## src/rtl/resource_requester.sv

```systemverilog
// Resource requester: queues client addresses and issues them one at a time to a shared
// resource. Each tagged response, or a timeout, is returned to the client in request order.
`ifndef ADDRESS_WIDTH
`define ADDRESS_WIDTH 12
`endif
`ifndef ID_WIDTH
`define ID_WIDTH 2
`endif
`ifndef DATA_WIDTH
`define DATA_WIDTH 16
`endif

module resource_requester #(
  parameter int FIFO_DEPTH = 4,
  parameter int TIMEOUT    = 64
) (
  input  logic                      clk,
  input  logic                      reset_n,
  input  logic                      req_valid,
  input  logic [`ADDRESS_WIDTH-1:0] req_address,
  output logic                      req_ready,
  output logic                      rsp_valid,
  output logic [`DATA_WIDTH-1:0]    rsp_data,
  output logic                      rsp_error,
  input  logic                      rsp_ready,
  output logic [`ADDRESS_WIDTH-1:0] rs_address,
  output logic [`ID_WIDTH-1:0]      rs_id,
  output logic                      rs_valid,
  input  logic [`DATA_WIDTH-1:0]    rs_data,
  input  logic [`ID_WIDTH-1:0]      rs_resp_id,
  input  logic                      rs_resp_valid,
  input  logic                      rs_ready
);
  localparam int AW = `ADDRESS_WIDTH;
  localparam int DW = `DATA_WIDTH;
  localparam int IW = `ID_WIDTH;
  localparam int PW = $clog2(FIFO_DEPTH);
  localparam logic [PW:0]   PTR_ONE     = 1;
  localparam logic [IW-1:0] TAG_ONE     = 1;
  localparam logic [7:0]    TIMEOUT_CNT = 8'(TIMEOUT);

  typedef enum logic [1:0] {IDLE, ISSUE, WAIT, DELIVER} state_t;

  state_t        r_state;
  logic [AW-1:0] r_mem [FIFO_DEPTH];
  logic [PW:0]   r_wr_ptr;
  logic [PW:0]   r_rd_ptr;
  logic [IW-1:0] r_tag;
  logic [7:0]    r_timer;
  logic          r_rs_valid;
  logic [AW-1:0] r_rs_address;
  logic [IW-1:0] r_rs_id;
  logic          r_rsp_valid;
  logic [DW-1:0] r_rsp_data;
  logic          r_rsp_error;

  logic w_empty;
  logic w_full;
  logic w_push;
  logic w_match;

  // The extra pointer MSB separates full from empty when the index bits are equal.
  assign w_empty = (r_wr_ptr == r_rd_ptr);
  assign w_full  = (r_wr_ptr[PW] != r_rd_ptr[PW]) &&
                   (r_wr_ptr[PW-1:0] == r_rd_ptr[PW-1:0]);
  assign w_push  = req_valid && !w_full;
  assign w_match = rs_resp_valid && (rs_resp_id == r_rs_id);

  // NOTE: queue storage is deliberately not reset; the pointers alone decide which entries are live.
  always_ff @(posedge clk) begin
    if (w_push) r_mem[r_wr_ptr[PW-1:0]] <= req_address;
  end

  always_ff @(posedge clk or negedge reset_n) begin
    if (!reset_n) r_wr_ptr <= '0;
    else if (w_push) r_wr_ptr <= r_wr_ptr + PTR_ONE;
  end

  // NOTE: every state register uses <= so each branch sees the values from before the edge.
  always_ff @(posedge clk or negedge reset_n) begin
    if (!reset_n) begin
      r_state      <= IDLE;
      r_rd_ptr     <= '0;
      r_tag        <= '0;
      r_timer      <= '0;
      r_rs_valid   <= 1'b0;
      r_rs_address <= '0;
      r_rs_id      <= '0;
      r_rsp_valid  <= 1'b0;
      r_rsp_data   <= '0;
      r_rsp_error  <= 1'b0;
    end else begin
      case (r_state)
        IDLE: begin
          // A response still held high by the resource blocks the next issue.
          if (!w_empty && rs_ready && !rs_resp_valid) begin
            r_state      <= ISSUE;
            r_rs_valid   <= 1'b1;
            r_rs_address <= r_mem[r_rd_ptr[PW-1:0]];
            r_rs_id      <= r_tag;
          end
        end
        ISSUE: begin
          r_state    <= WAIT;
          r_rs_valid <= 1'b0;
          r_rd_ptr   <= r_rd_ptr + PTR_ONE;
          r_tag      <= r_tag + TAG_ONE;
          r_timer    <= '0;
        end
        WAIT: begin
          if (w_match) begin
            r_state     <= DELIVER;
            r_rsp_valid <= 1'b1;
            r_rsp_data  <= rs_data;
            r_rsp_error <= 1'b0;
          end else if (r_timer == TIMEOUT_CNT) begin
            r_state     <= DELIVER;
            r_rsp_valid <= 1'b1;
            r_rsp_data  <= '0;
            r_rsp_error <= 1'b1;
          end else begin
            r_timer <= r_timer + 8'd1;
          end
        end
        DELIVER: begin
          if (rsp_ready) begin
            r_state     <= IDLE;
            r_rsp_valid <= 1'b0;
          end
        end
        default: r_state <= IDLE;
      endcase
    end
  end

  assign req_ready  = !w_full;
  assign rsp_valid  = r_rsp_valid;
  assign rsp_data   = r_rsp_data;
  assign rsp_error  = r_rsp_error;
  assign rs_valid   = r_rs_valid;
  assign rs_address = r_rs_address;
  assign rs_id      = r_rs_id;

endmodule

```

## config.mk

```make
export PLATFORM = ihp-sg13g2
export DESIGN_NAME = resource_requester
export DESIGN_NICKNAME = d
export VERILOG_FILES = /design/src/rtl/resource_requester.sv
export SDC_FILE = /design/constraint.sdc
export NUM_CORES = 1
export LEC_CHECK = 0
export ABC_AREA = 1
export BUFFER_PORTS_ARGS = -buffer_cell sg13g2_buf_2
export CAP_MARGIN = 20
export CORE_MARGIN = 24
export CORE_UTILIZATION = 57
export DETAILED_ROUTE_END_ITERATION = 8
export PLACE_DENSITY = 0.92
export SYNTH_ARGS = -nofsm -noshare
export SYNTH_HDL_FRONTEND = slang
export SYNTH_SLANG_ARGS = --single-unit
```

## constraint.sdc

```tcl
create_clock -name clk -period 1.2 [get_ports clk]
set_input_delay 0.12 -clock clk [delete_from_list [all_inputs] [get_ports clk]]
set_output_delay 0.12 -clock clk [all_outputs]
set_load 0.05 [all_outputs]
```

==> results of run 1 <==
==> cell usage in the layout, fill, tap and decap left out, drive strengths merged <==
cell type	Yosys	final
nand3b	2	2
nand2b	26	26
xor2	3	3
a21oi	16	16
tiehi	1	48
nor3	8	8
nor2	27	27
o21ai	57	57
mux2	1	1
dfrbpq	99	99
xnor2	8	8
nand3	20	20
and2	12	12
nor2b	3	3
nand4	3	3
a22oi	12	12
and3	1	1
dlygate4sd3	0	29
inv	51	64
buf	21	155
nand2	124	124
==> kinds of logic after synthesis <==
| kind of cell | synth area share |
|---|---|
| and+or+nand+nor | 0.231 |
| DFF | 0.586 |
| AOI/OAI and AO/OA | 0.0957 |
| buffers and inverters | 0.0655 |
| xor gates and xnor gates | 0.0193 |
| muxes | 0.00219 |
| other | 0.000876 |
==> worst min-delay path by stage <==
stage / slack [ps] / end / cells past startpoint / start
final: 20 / rs_id[1] / 1 / reset_n
after global routing: -0.9 / rs_id[1] / 1 / reset_n
after CTS: 1 / r_state[0] / 3 / rsp_ready
after detailed placement: 280 / rsp_data[14] / 2 / rsp_data[14]
after global placement: 270 / r_tag[1] / 1 / r_tag[1]
after floorplan: 220 / r_rd_ptr[0] / 0 / reset_n
==> per-layer routing <==
metal | track usage | wire length (um)
Metal2 | 0.258 | 10900
Metal3 | 0.127 | 8150
Metal4 | 0.00569 | 1850
Metal5 | 0 | 7
==> per-stage QoR <==
| stage | area (um2) | TNS [ps] |
|---|---|---|
| 6_report | 10800 | -184 |
| 5_1_grt | 10800 | -1420 |
| 4_1_cts | 10500 | -21.7 |
| 3_5_place_dp | 9490 | -132 |
| 3_3_place_gp | 9490 | 0 |
| 2_1_floorplan | 8760 | -5560 |
==> area by class of cell <==
class	count	area, um2
Clock buffer	17	392
Clock inverter	13	70.8
Fill cell	525	3300
Inverter	51	285
Multi-Input combinational cell	323	2980
Sequential cell	99	4860
Tie cell	48	348
Timing Repair Buffer	167	1870
==> timing repair <==
item | 4_1_cts | 5_1_grt
hold endpoints to repair | 31 | 1
setup endpoints to repair | 13 | 78
resized for setup | 12 | 23
hold buffers | 28 | 1
pin swaps | 4 | 10
setup buffers | 4 | 18
==> flip-flops by register name, summed over array words and instances, names as in the netlist, 2 cells and up <==
signal      cells
rs_id           2
r_rd_ptr        3
r_tag           2
rsp_data       16
r_mem          48
r_timer         8
r_state         2
rs_address     12
r_wr_ptr        3
==> power groups by stage <==
stage | logic [W] | registers, W | clock network, W
CTS | 0.00453 | 0.00714 | 0.00191
floorplan | 0.00234 | 0.00783 | 0
global placement | 0.00412 | 0.00707 | 0
finish | 0.00503 | 0.00720 | 0.00191
detailed placement | 0.00432 | 0.00715 | 0
global route | 0.00541 | 0.00729 | 0.00206
==> metrics.csv, run 1 <==
stage,metric,value,unit
status,status,"finished, violations left",
status,failed_checks,"max-fanout violations, negative setup slack",
sta,layout_setup_ws,-32.3,ps
pwr,pwr-share-seq,0.509,
sta,period_share,1.03,
global_routing,antenna_found_initial,0,
setup_path,crit_required,1410,ps
sta,rsz0062_at_grt,yes,
setup_path,rr_startpoint,r_rd_ptr[1],
setup_path,path_depth,7,
min_path,hold_path.class,in -> async,
setup_path,crit_fanout,4,
sta,setup_viol,15,
floorplan,die_y,169,um
placement,port_buffers,69,
yosys,synth_area_leaders,"dfrbpq_1 59%, nand2_1 8.2%, o21ai_1 6.2%",
yosys,syn_inst,495,
global_routing,grt.total_usage,0.0936,
clock_network,ctsLongestPathBuffers,2,
pwr,p_sw_frac,0.331,
routing,drtIter0Drc,313,
pwr,p_total,0.0141,W
yosys,ys.warnings.count,1,
global_routing,grt_pass1_vias,4264,
clock_network,clk_pin_slew,40,ps
yosys,syn_avg_cell_area,16.7,um2
setup_path,rr_endpoint,r_mem[2][7],
setup_path,cp_num_buf_inv,3,
setup_path,r2r_setup_slack,-30,ps
yosys,synth_top_area_share,0.586,
yosys,synthFlopType,dfrbpq_1,
pwr,power.density,1310,nW/um2
yosys,yosysMostFrequentCell,dfrbpq_1,
layout,finalNonFillerCells,718,
sta,drv_fanout,1,
floorplan,die_w,169,um
floorplan,rows,31,
setup_path,cp.arrival,1440,ps
routing,drt-vias-per-instance,6.29,
sta,layout_min_cycle_time,1230,ps
placement,dp_cells,637,
clock_network,cts_tree,done,
clock_network,cts_root_buf,buf_4,
pwr,power.static_leakage,302,nW
global_routing,grt_max_degree,17,
floorplan,core,14100,um2
yosys,synthDominantAreaCellType,dfrbpq_1,
pwr,netSwitchingPower,0.00469,W
setup_path,r2r_cells,7,
clock_network,htree_levels,4,
setup_path,critical-path-top-delay-family,buffers and inverters,
clock_network,clock_latency,340,ps
sta,slew_headroom,0.904,
clock_network,numCtsBuffers,17,
sta,worst_pin_slew,240,ps
sta,whs,22.3,ps
floorplan,ios,70,
yosys,synth_cell_types,28,
setup_path,endpoint_kind,flop,
layout,final_util,0.766,
yosys,ys_top_cells_by_count,"99 x dfrbpq_1, 94 x nand2_1, 57 x o21ai_1, 49 x inv_1, 30 x nand2_2",
sta,fmax,811,MHz
setup_path,cpPeakStageDelay,210,ps
placement,finalWeightedCongestion,0.594,
global_routing,grt_overflow_total,0,
routing,drt_pass1_iterations,4,
placement,place_hpwl,12.9,mm
yosys,syn_area,8280,um2
yosys,yosysSeqAreaShare,0.586,
setup_path,endpoint,r_mem[2][7],
yosys,ys_ff_latch,99,
sta,maxSlewViolCount,0,
setup_path,cp_cell_sequence,"xnor2_1, nand3_1, buf_4, nand4_1, buf_4, buf_1, o21ai_1",
floorplan,dieArea,28400,um2
routing,vias,4517,
setup_path,worstSetupStartpoint,r_rd_ptr[1],
setup_path,cp_common_cell,buf_4,
setup_path,criticalPathCategory,reg -> reg,
floorplan,start_util,0.587,
setup_path,setup.worst_path.start_class,flop,
global_routing,grt_pass1_wl,30.2,mm
setup_path,crit_slowest_cell,dfrbpq_2,
layout,antennaDiodeCount,0,
routing,drc_errors,0,
routing,wl_per_cell,29.2,um
pwr,pwr-share-clk,0.135,
layout,area_growth,30.6,%
pwr,power_frac_comb,0.356,
floorplan,n_tap_cell,0,
layout,layout.nets,743,
routing,antenna_left,0,
routing,drt_wl_total,20.9,mm
clock_network,cts_num_sinks,99,
sta,finClkSkew,7.14,ps
placement,dp_worst_setup_slack,-24.7,ps
sta,hold_viol_final,0,
pwr,p_int,0.00946,W
layout,drive_gt1_frac,0.253,
pwr,ir_drop,19.0,mV
run,maxCapViolations,0,
No activity file was read; power rests on OpenSTA's default activity.
==> run 2: changes to the inputs <==
--- a/config.mk
+++ b/config.mk
@@ -8,6 +8,7 @@
 export ABC_AREA = 1
 export BUFFER_PORTS_ARGS = -buffer_cell sg13g2_buf_2
 export CAP_MARGIN = 20
+export CORE_ASPECT_RATIO = 2
 export CORE_MARGIN = 24
 export CORE_UTILIZATION = 57
 export DETAILED_ROUTE_END_ITERATION = 8
==> metrics.csv, run 2 (synthesized netlist as in run 1, its figures left out) <==
stage,metric,value,unit,change
pwr,power.static_leakage,303,nW,+0.11%
layout,fillers,506,,-3.6%
setup_path,cp_common_cell,buf_4,,
clock_network,numCtsBuffers,17,,unchanged
floorplan,core,14100,um2,about the same
layout,multi_input_area,2980,um2,unchanged
clock_network,cts_root_buf,buf_8,,
clock_network,htree_levels,4,,unchanged
layout,layout_commonest_cell,dfrbpq_1,,
sta,fmax,826,MHz,+1.8%
clock_network,ctsLongestPathBuffers,2,,unchanged
layout,drive_gt1_frac,0.261,,+0.00775
run,maxCapViolations,0,,unchanged
floorplan,ios,70,,unchanged
floorplan,die_y,218,um,+30%
routing,drt_pass1_iterations,4,,unchanged
layout,mostFrequentLayoutCells,"94 x dfrbpq_1, 85 x buf_2, 71 x nand2_1, 61 x inv_1, 57 x o21ai_1",,
routing,drt_wl_total,18.9,mm,-10%
sta,drv_fanout,1,,unchanged
pwr,p_total,0.0152,W,+7.1%
setup_path,r2r_cells,7,,unchanged
layout,register_area,4860,um2,about the same
floorplan,start_util,0.586,,about the same
setup_path,crit_required,1350,ps,-60 ps
setup_path,rr_startpoint,r_wr_ptr[0],,
placement,dp_worst_setup_slack,-26.3,ps,-1.56 ps
status,status,"finished, violations left",,
layout,layout.nets,737,,-0.81%
layout,antennaDiodeCount,0,,unchanged
min_path,hold_start,req_address[10],,
placement,place_hpwl,12.8,mm,-1.1%
min_path,hold_path.class,in -> reg,,
setup_path,cp.arrival,1360,ps,-80 ps
sta,slew_headroom,0.897,,-0.00743
sta,hold_viol_final,0,,unchanged
clock_network,clock_latency,300,ps,-40 ps
floorplan,die_w,133,um,-21%
layout,final_util,0.777,,+0.0111
sta,rsz0062_at_grt,yes,,
global_routing,grt_max_degree,17,,unchanged
layout,area_growth,32.6,%,
setup_path,r2r_setup_slack,-10,ps,+20 ps
pwr,ir_drop,14.4,mV,-24%
routing,drt-vias-per-instance,5.96,,-5.3%
placement,port_buffers,69,,unchanged
sta,period_share,1.01,,-0.0182
setup_path,cp_cell_sequence,"xnor2_1, nand3_1, buf_2, nand4_1, buf_4, buf_4, o21ai_1",,
setup_path,cp_num_buf_inv,3,,unchanged
sta,layout_min_cycle_time,1210,ps,-21.8 ps
global_routing,antenna_found_initial,0,,unchanged
sta,layout_setup_ws,-10.5,ps,+21.8 ps
global_routing,grt_overflow_total,0,,unchanged
floorplan,dieArea,29100,um2,+2.5%
routing,drtIter0Drc,337,,+7.7%
routing,antenna_left,0,,unchanged
clock_network,cts_num_sinks,99,,unchanged
routing,drc_errors,0,,unchanged
placement,finalWeightedCongestion,0.569,,-4.3%
setup_path,crit_slowest_cell,dfrbpq_1,,
pwr,power.density,1380,nW/um2,+5.5%
setup_path,rr_endpoint,r_mem[2][10],,
routing,wl_per_cell,26.5,um,-9.3%
clock_network,cts_tree,done,,
setup_path,setup.worst_path.start_class,flop,,
min_path,min_to,r_mem[1][10],,
sta,maxSlewViolCount,0,,unchanged
floorplan,n_tap_cell,0,,unchanged
sta,worst_pin_slew,258,ps,+18.6 ps
clock_network,clk_pin_slew,30,ps,about the same
sta,setup_viol,1,,-14
setup_path,endpoint_kind,flop,,
setup_path,critical-path-top-delay-family,buffers and inverters,,
global_routing,grt_pass1_vias,3919,,-8.1%
setup_path,criticalPathCategory,reg -> reg,,
sta,finClkSkew,6.03,ps,-1.12 ps
setup_path,cpPeakStageDelay,190,ps,-20 ps
floorplan,rows,44,,+42%
routing,vias,4243,,-6.1%
global_routing,grt_pass1_wl,26.9,mm,-11%
global_routing,grt.total_usage,0.0832,,-0.0105
status,failed_checks,"max-fanout violations, negative setup slack",,
min_path,whs_path_depth,3,,
layout,largest_reg_flops,48,,unchanged
setup_path,crit_fanout,5,,+1
-- run 2: cell count changes in the layout (fill, tap and decap cells not counted), sizes merged --
cell,delta
dlygate4sd3,-13
buf,+7
-- run 2: routing by layer --
| layer | global-route usage | wire length [um] | vias to the layer above |
|---|---|---|---|
| Metal5 | 0 | 0 | - |
| Metal4 | 0.00361 | 1710 | 0 |
| Metal3 | 0.105 | 6480 | 241 |
| Metal2 | 0.240 | 10700 | 1958 |
| Metal1 | - | - | 2044 |
-- run 2: worst max path at each step --
stage / start / end / slack, ps / cells after the start
2_1_floorplan: r_rd_ptr[0] / r_wr_ptr[2] / -130 / 7
3_3_place_gp: r_rd_ptr[0] / rs_address[9] / 40 / 8
3_5_place_dp: r_wr_ptr[2] / r_mem[1][10] / -30 / 8
4_1_cts: r_wr_ptr[2] / r_mem[0][4] / -3 / 8
5_1_grt: r_wr_ptr[2] / r_mem[0][8] / -80 / 8
6_report: r_wr_ptr[0] / r_mem[2][10] / -10 / 7
-- run 2: stage by stage --
step	cell area (um2)	TNS, ps	std cells	hold WS [ps]
after floorplan	8760	-5560	542	216
after global placement	9520	0	641	272
after detailed placement	9520	-146	641	276
after CTS	10700	-3.18	694	0.321
after global routing	11000	-1260	712	4.21
final	11000	-10.5	712	10.7
-- run 2: power breakdown --
part           internal, W  switching [W]
clock network      0.00203       0.000982
registers          0.00654       0.000648
logic              0.00191        0.00305
-- run 2: tightest hold or removal path, stage by stage --
cell	delay, ps
buf_2	70
nand2_2	40
nand2_2	40
-- run 2: layout make-up --
type,instances,area share
clock buffers,17,0.0682
clock inverters,13,0.00644
inverters,51,0.0261
multi-input cells,323,0.272
flip-flops and latches,99,0.443
tie cells,48,0.0317
repair buffers,161,0.153
-- run 2: what timing repair did --
action | 4_1_cts | 5_1_grt
setup endpoints to repair | 17 | 64
hold endpoints to repair | 16 | 0
hold buffers | 16 | 0
setup buffers | 7 | 18
resized for setup | 6 | 37
pin swaps | 3 | 8
==> run 3: changes to the inputs <==
--- a/config.mk
+++ b/config.mk
@@ -12,7 +12,7 @@
 export CORE_MARGIN = 24
 export CORE_UTILIZATION = 57
 export DETAILED_ROUTE_END_ITERATION = 8
-export PLACE_DENSITY = 0.92
+export PLACE_DENSITY = 0.84
 export SYNTH_ARGS = -nofsm -noshare
 export SYNTH_HDL_FRONTEND = slang
 export SYNTH_SLANG_ARGS = --single-unit
==> metrics.csv, run 3 (synthesized netlist as in run 1, its figures left out) <==
stage,metric,value,unit,change
sta,hold_viol_final,0,,unchanged
sta,layout_min_cycle_time,1190,ps,-21.8 ps
sta,drv_fanout,1,,unchanged
pwr,netSwitchingPower,0.00447,W,-4.4%
setup_path,crit_required,1360,ps,about the same
placement,port_buffers,69,,unchanged
layout,layout.nets,739,,+0.27%
sta,finalSetupTns,0,ps,+10.5 ps
sta,maxSlewViolCount,0,,unchanged
setup_path,r2r_setup_slack,10,ps,+20 ps
min_path,hold_path.class,in -> reg,,
routing,dr_wl_metal3,6.42,mm,-1.0%
routing,drt_wl_total,17.3,mm,-8.3%
setup_path,setup.worst_path.start_class,flop,,
floorplan,core,14100,um2,unchanged
floorplan,start_util,0.586,,unchanged
global_routing,grt_pass1_wl,26.7,mm,-0.80%
clock_network,ctsLongestPathBuffers,2,,unchanged
pwr,p_total,0.0149,W,-1.7%
floorplan,n_tap_cell,0,,unchanged
routing,wl_per_cell,24.1,um,-8.8%
pwr,power.static_leakage,294,nW,-2.7%
sta,period_share,0.991,,-0.0181
clock_network,numCtsBuffers,17,,unchanged
status,status,"finished, violations left",,
sta,finClkSkew,6.26,ps,+0.227 ps
pwr,p_int,0.0104,W,-0.43%
sta,slew_headroom,0.885,,-0.0123
setup_path,rr_startpoint,r_wr_ptr[1],,
clock_network,clk_pin_slew,30,ps,about the same
layout,layout_commonest_cell,dfrbpq_1,,
layout,drive_gt1_frac,0.246,,-0.0154
run,maxCapViolations,0,,unchanged
setup_path,crit_fanout,7,,+2
global_routing,antenna_found_initial,0,,unchanged
global_routing,grt.total_usage,0.0825,,-0.000657
pwr,p_sw_frac,0.300,,-0.00868
layout,largest_reg_flops,48,,unchanged
clock_network,cts_tree,done,,
routing,drtIter0Drc,331,,-1.8%
setup_path,endpoint_kind,flop,,
routing,vias,4096,,-3.5%
routing,antenna_left,0,,unchanged
sta,fmax,841,MHz,+1.8%
sta,setup_viol,0,,-1
pwr,pwr-share-seq,0.479,,+0.005
layout,antennaDiodeCount,0,,unchanged
setup_path,worstSetupStartpoint,r_wr_ptr[1],,
placement,place_hpwl,12.4,mm,-2.9%
floorplan,rows,44,,unchanged
clock_network,cts_root_buf,buf_8,,
layout,area_growth,32.4,%,
routing,drt_pass1_iterations,4,,unchanged
routing,wl_metal2,10.0,mm,-5.9%
setup_path,r2r_cells,7,,unchanged
global_routing,grt_pass1_vias,3989,,+1.8%
floorplan,ios,70,,unchanged
floorplan,dieArea,29100,um2,unchanged
floorplan,die_w,133,um,unchanged
routing,wl_metal4,836,um,-51%
placement,finalWeightedCongestion,0.563,,-1.0%
setup_path,criticalPathCategory,reg -> reg,,
pwr,power.density,1360,nW/um2,-1.5%
status,failed_checks,max-fanout violations,,
routing,drc_errors,0,,unchanged
sta,worst_pin_slew,289,ps,+30.8 ps
pwr,power_frac_comb,0.318,,-0.009
clock_network,cts_num_sinks,99,,unchanged
global_routing,grt_overflow_total,0,,unchanged
routing,drt-vias-per-instance,5.72,,-4.0%
pwr,ir_drop,14.7,mV,+2.2%
clock_network,clock_latency,300,ps,about the same
min_path,whs_path_depth,3,,unchanged
setup_path,endpoint,r_mem[2][11],,
clock_network,htree_levels,4,,unchanged
pwr,pwr-share-clk,0.203,,+0.004
global_routing,grt_max_degree,17,,unchanged
setup_path,rr_endpoint,r_mem[2][11],,
floorplan,die_y,218,um,unchanged
layout,mostFrequentLayoutCells,"95 x dfrbpq_1, 89 x buf_2, 75 x nand2_1, 62 x inv_1, 57 x o21ai_1",,
setup_path,cp.arrival,1350,ps,about the same
## run 3: cell count changes in the layout (fill, tap and decap cells not counted), moves of 4 or more
cell,before,now
nand2_1,71,75
buf_2,85,89
buf_8,11,4
nand2_2,53,49
dlygate4sd3_1,16,22
## run 3: timing repair
action / in CTS / in global routing
resized for setup: 4 / 19
setup endpoints to repair: 28 / 59
pin swaps: 2 / 6
hold endpoints to repair: 22 / 0
hold buffers: 22 / 0
setup buffers: 4 / 14
## run 3: metal layers
metal | share of wire | track usage | vias up
Metal5 | 0 | 0 | -
Metal2 | 0.58 | 0.231 | 1919
Metal4 | 0.048 | 0.00705 | 0
Metal3 | 0.37 | 0.106 | 126
Metal1 | - | - | 2051
## run 3: power by group through the flow
stage               Sequential [W]  Combinational [W]  Clock, W
floorplan                  0.00783            0.00234         0
global placement           0.00709            0.00413         0
detailed placement         0.00713            0.00427         0
CTS                        0.00711            0.00443   0.00306
global route               0.00724            0.00513   0.00319
finish                     0.00714            0.00473   0.00303
## run 3: critical path: stages (launching register included)
cell	delay, ps
dfrbpq_2	200
xnor2_1	120
nand3_1	70
buf_2	110
nand4_1	190
buf_4	160
buf_1	100
o21ai_1	110
## run 3: final cells by class
class                   count  area [um2]
clock inverters            13        70.8
fillers                   540        3170
inverters                  51         285
clock buffers              19         764
tie cells                  48         348
repair buffers            163        1670
multi-input cells         323        2960
flip-flops and latches     99        4860
## run 3: metrics by stage
stage                     utilization  std cells  cell area (um2)  hold slack [ps]  worst slack [ps]
final                           0.776        716            11000             15.7              11.2
after CTS                       0.761        703            10800             4.97             0.625
after global routing            0.776        716            11000             12.7             -37.0
after floorplan                     -        542             8760              216              -130
after global placement          0.672        645             9500              272              54.7
after detailed placement        0.672        645             9500              280             -40.5
## run 3: worst min-delay path by stage
stage,from,to
floorplan,reset_n,r_rd_ptr[0]
global placement,r_tag[1],r_tag[1]
detailed placement,r_mem[1][2],r_mem[1][2]
CTS,rs_data[2],rsp_data[2]
global route,rs_data[8],rsp_data[8]
finish,rs_data[0],rsp_data[0]
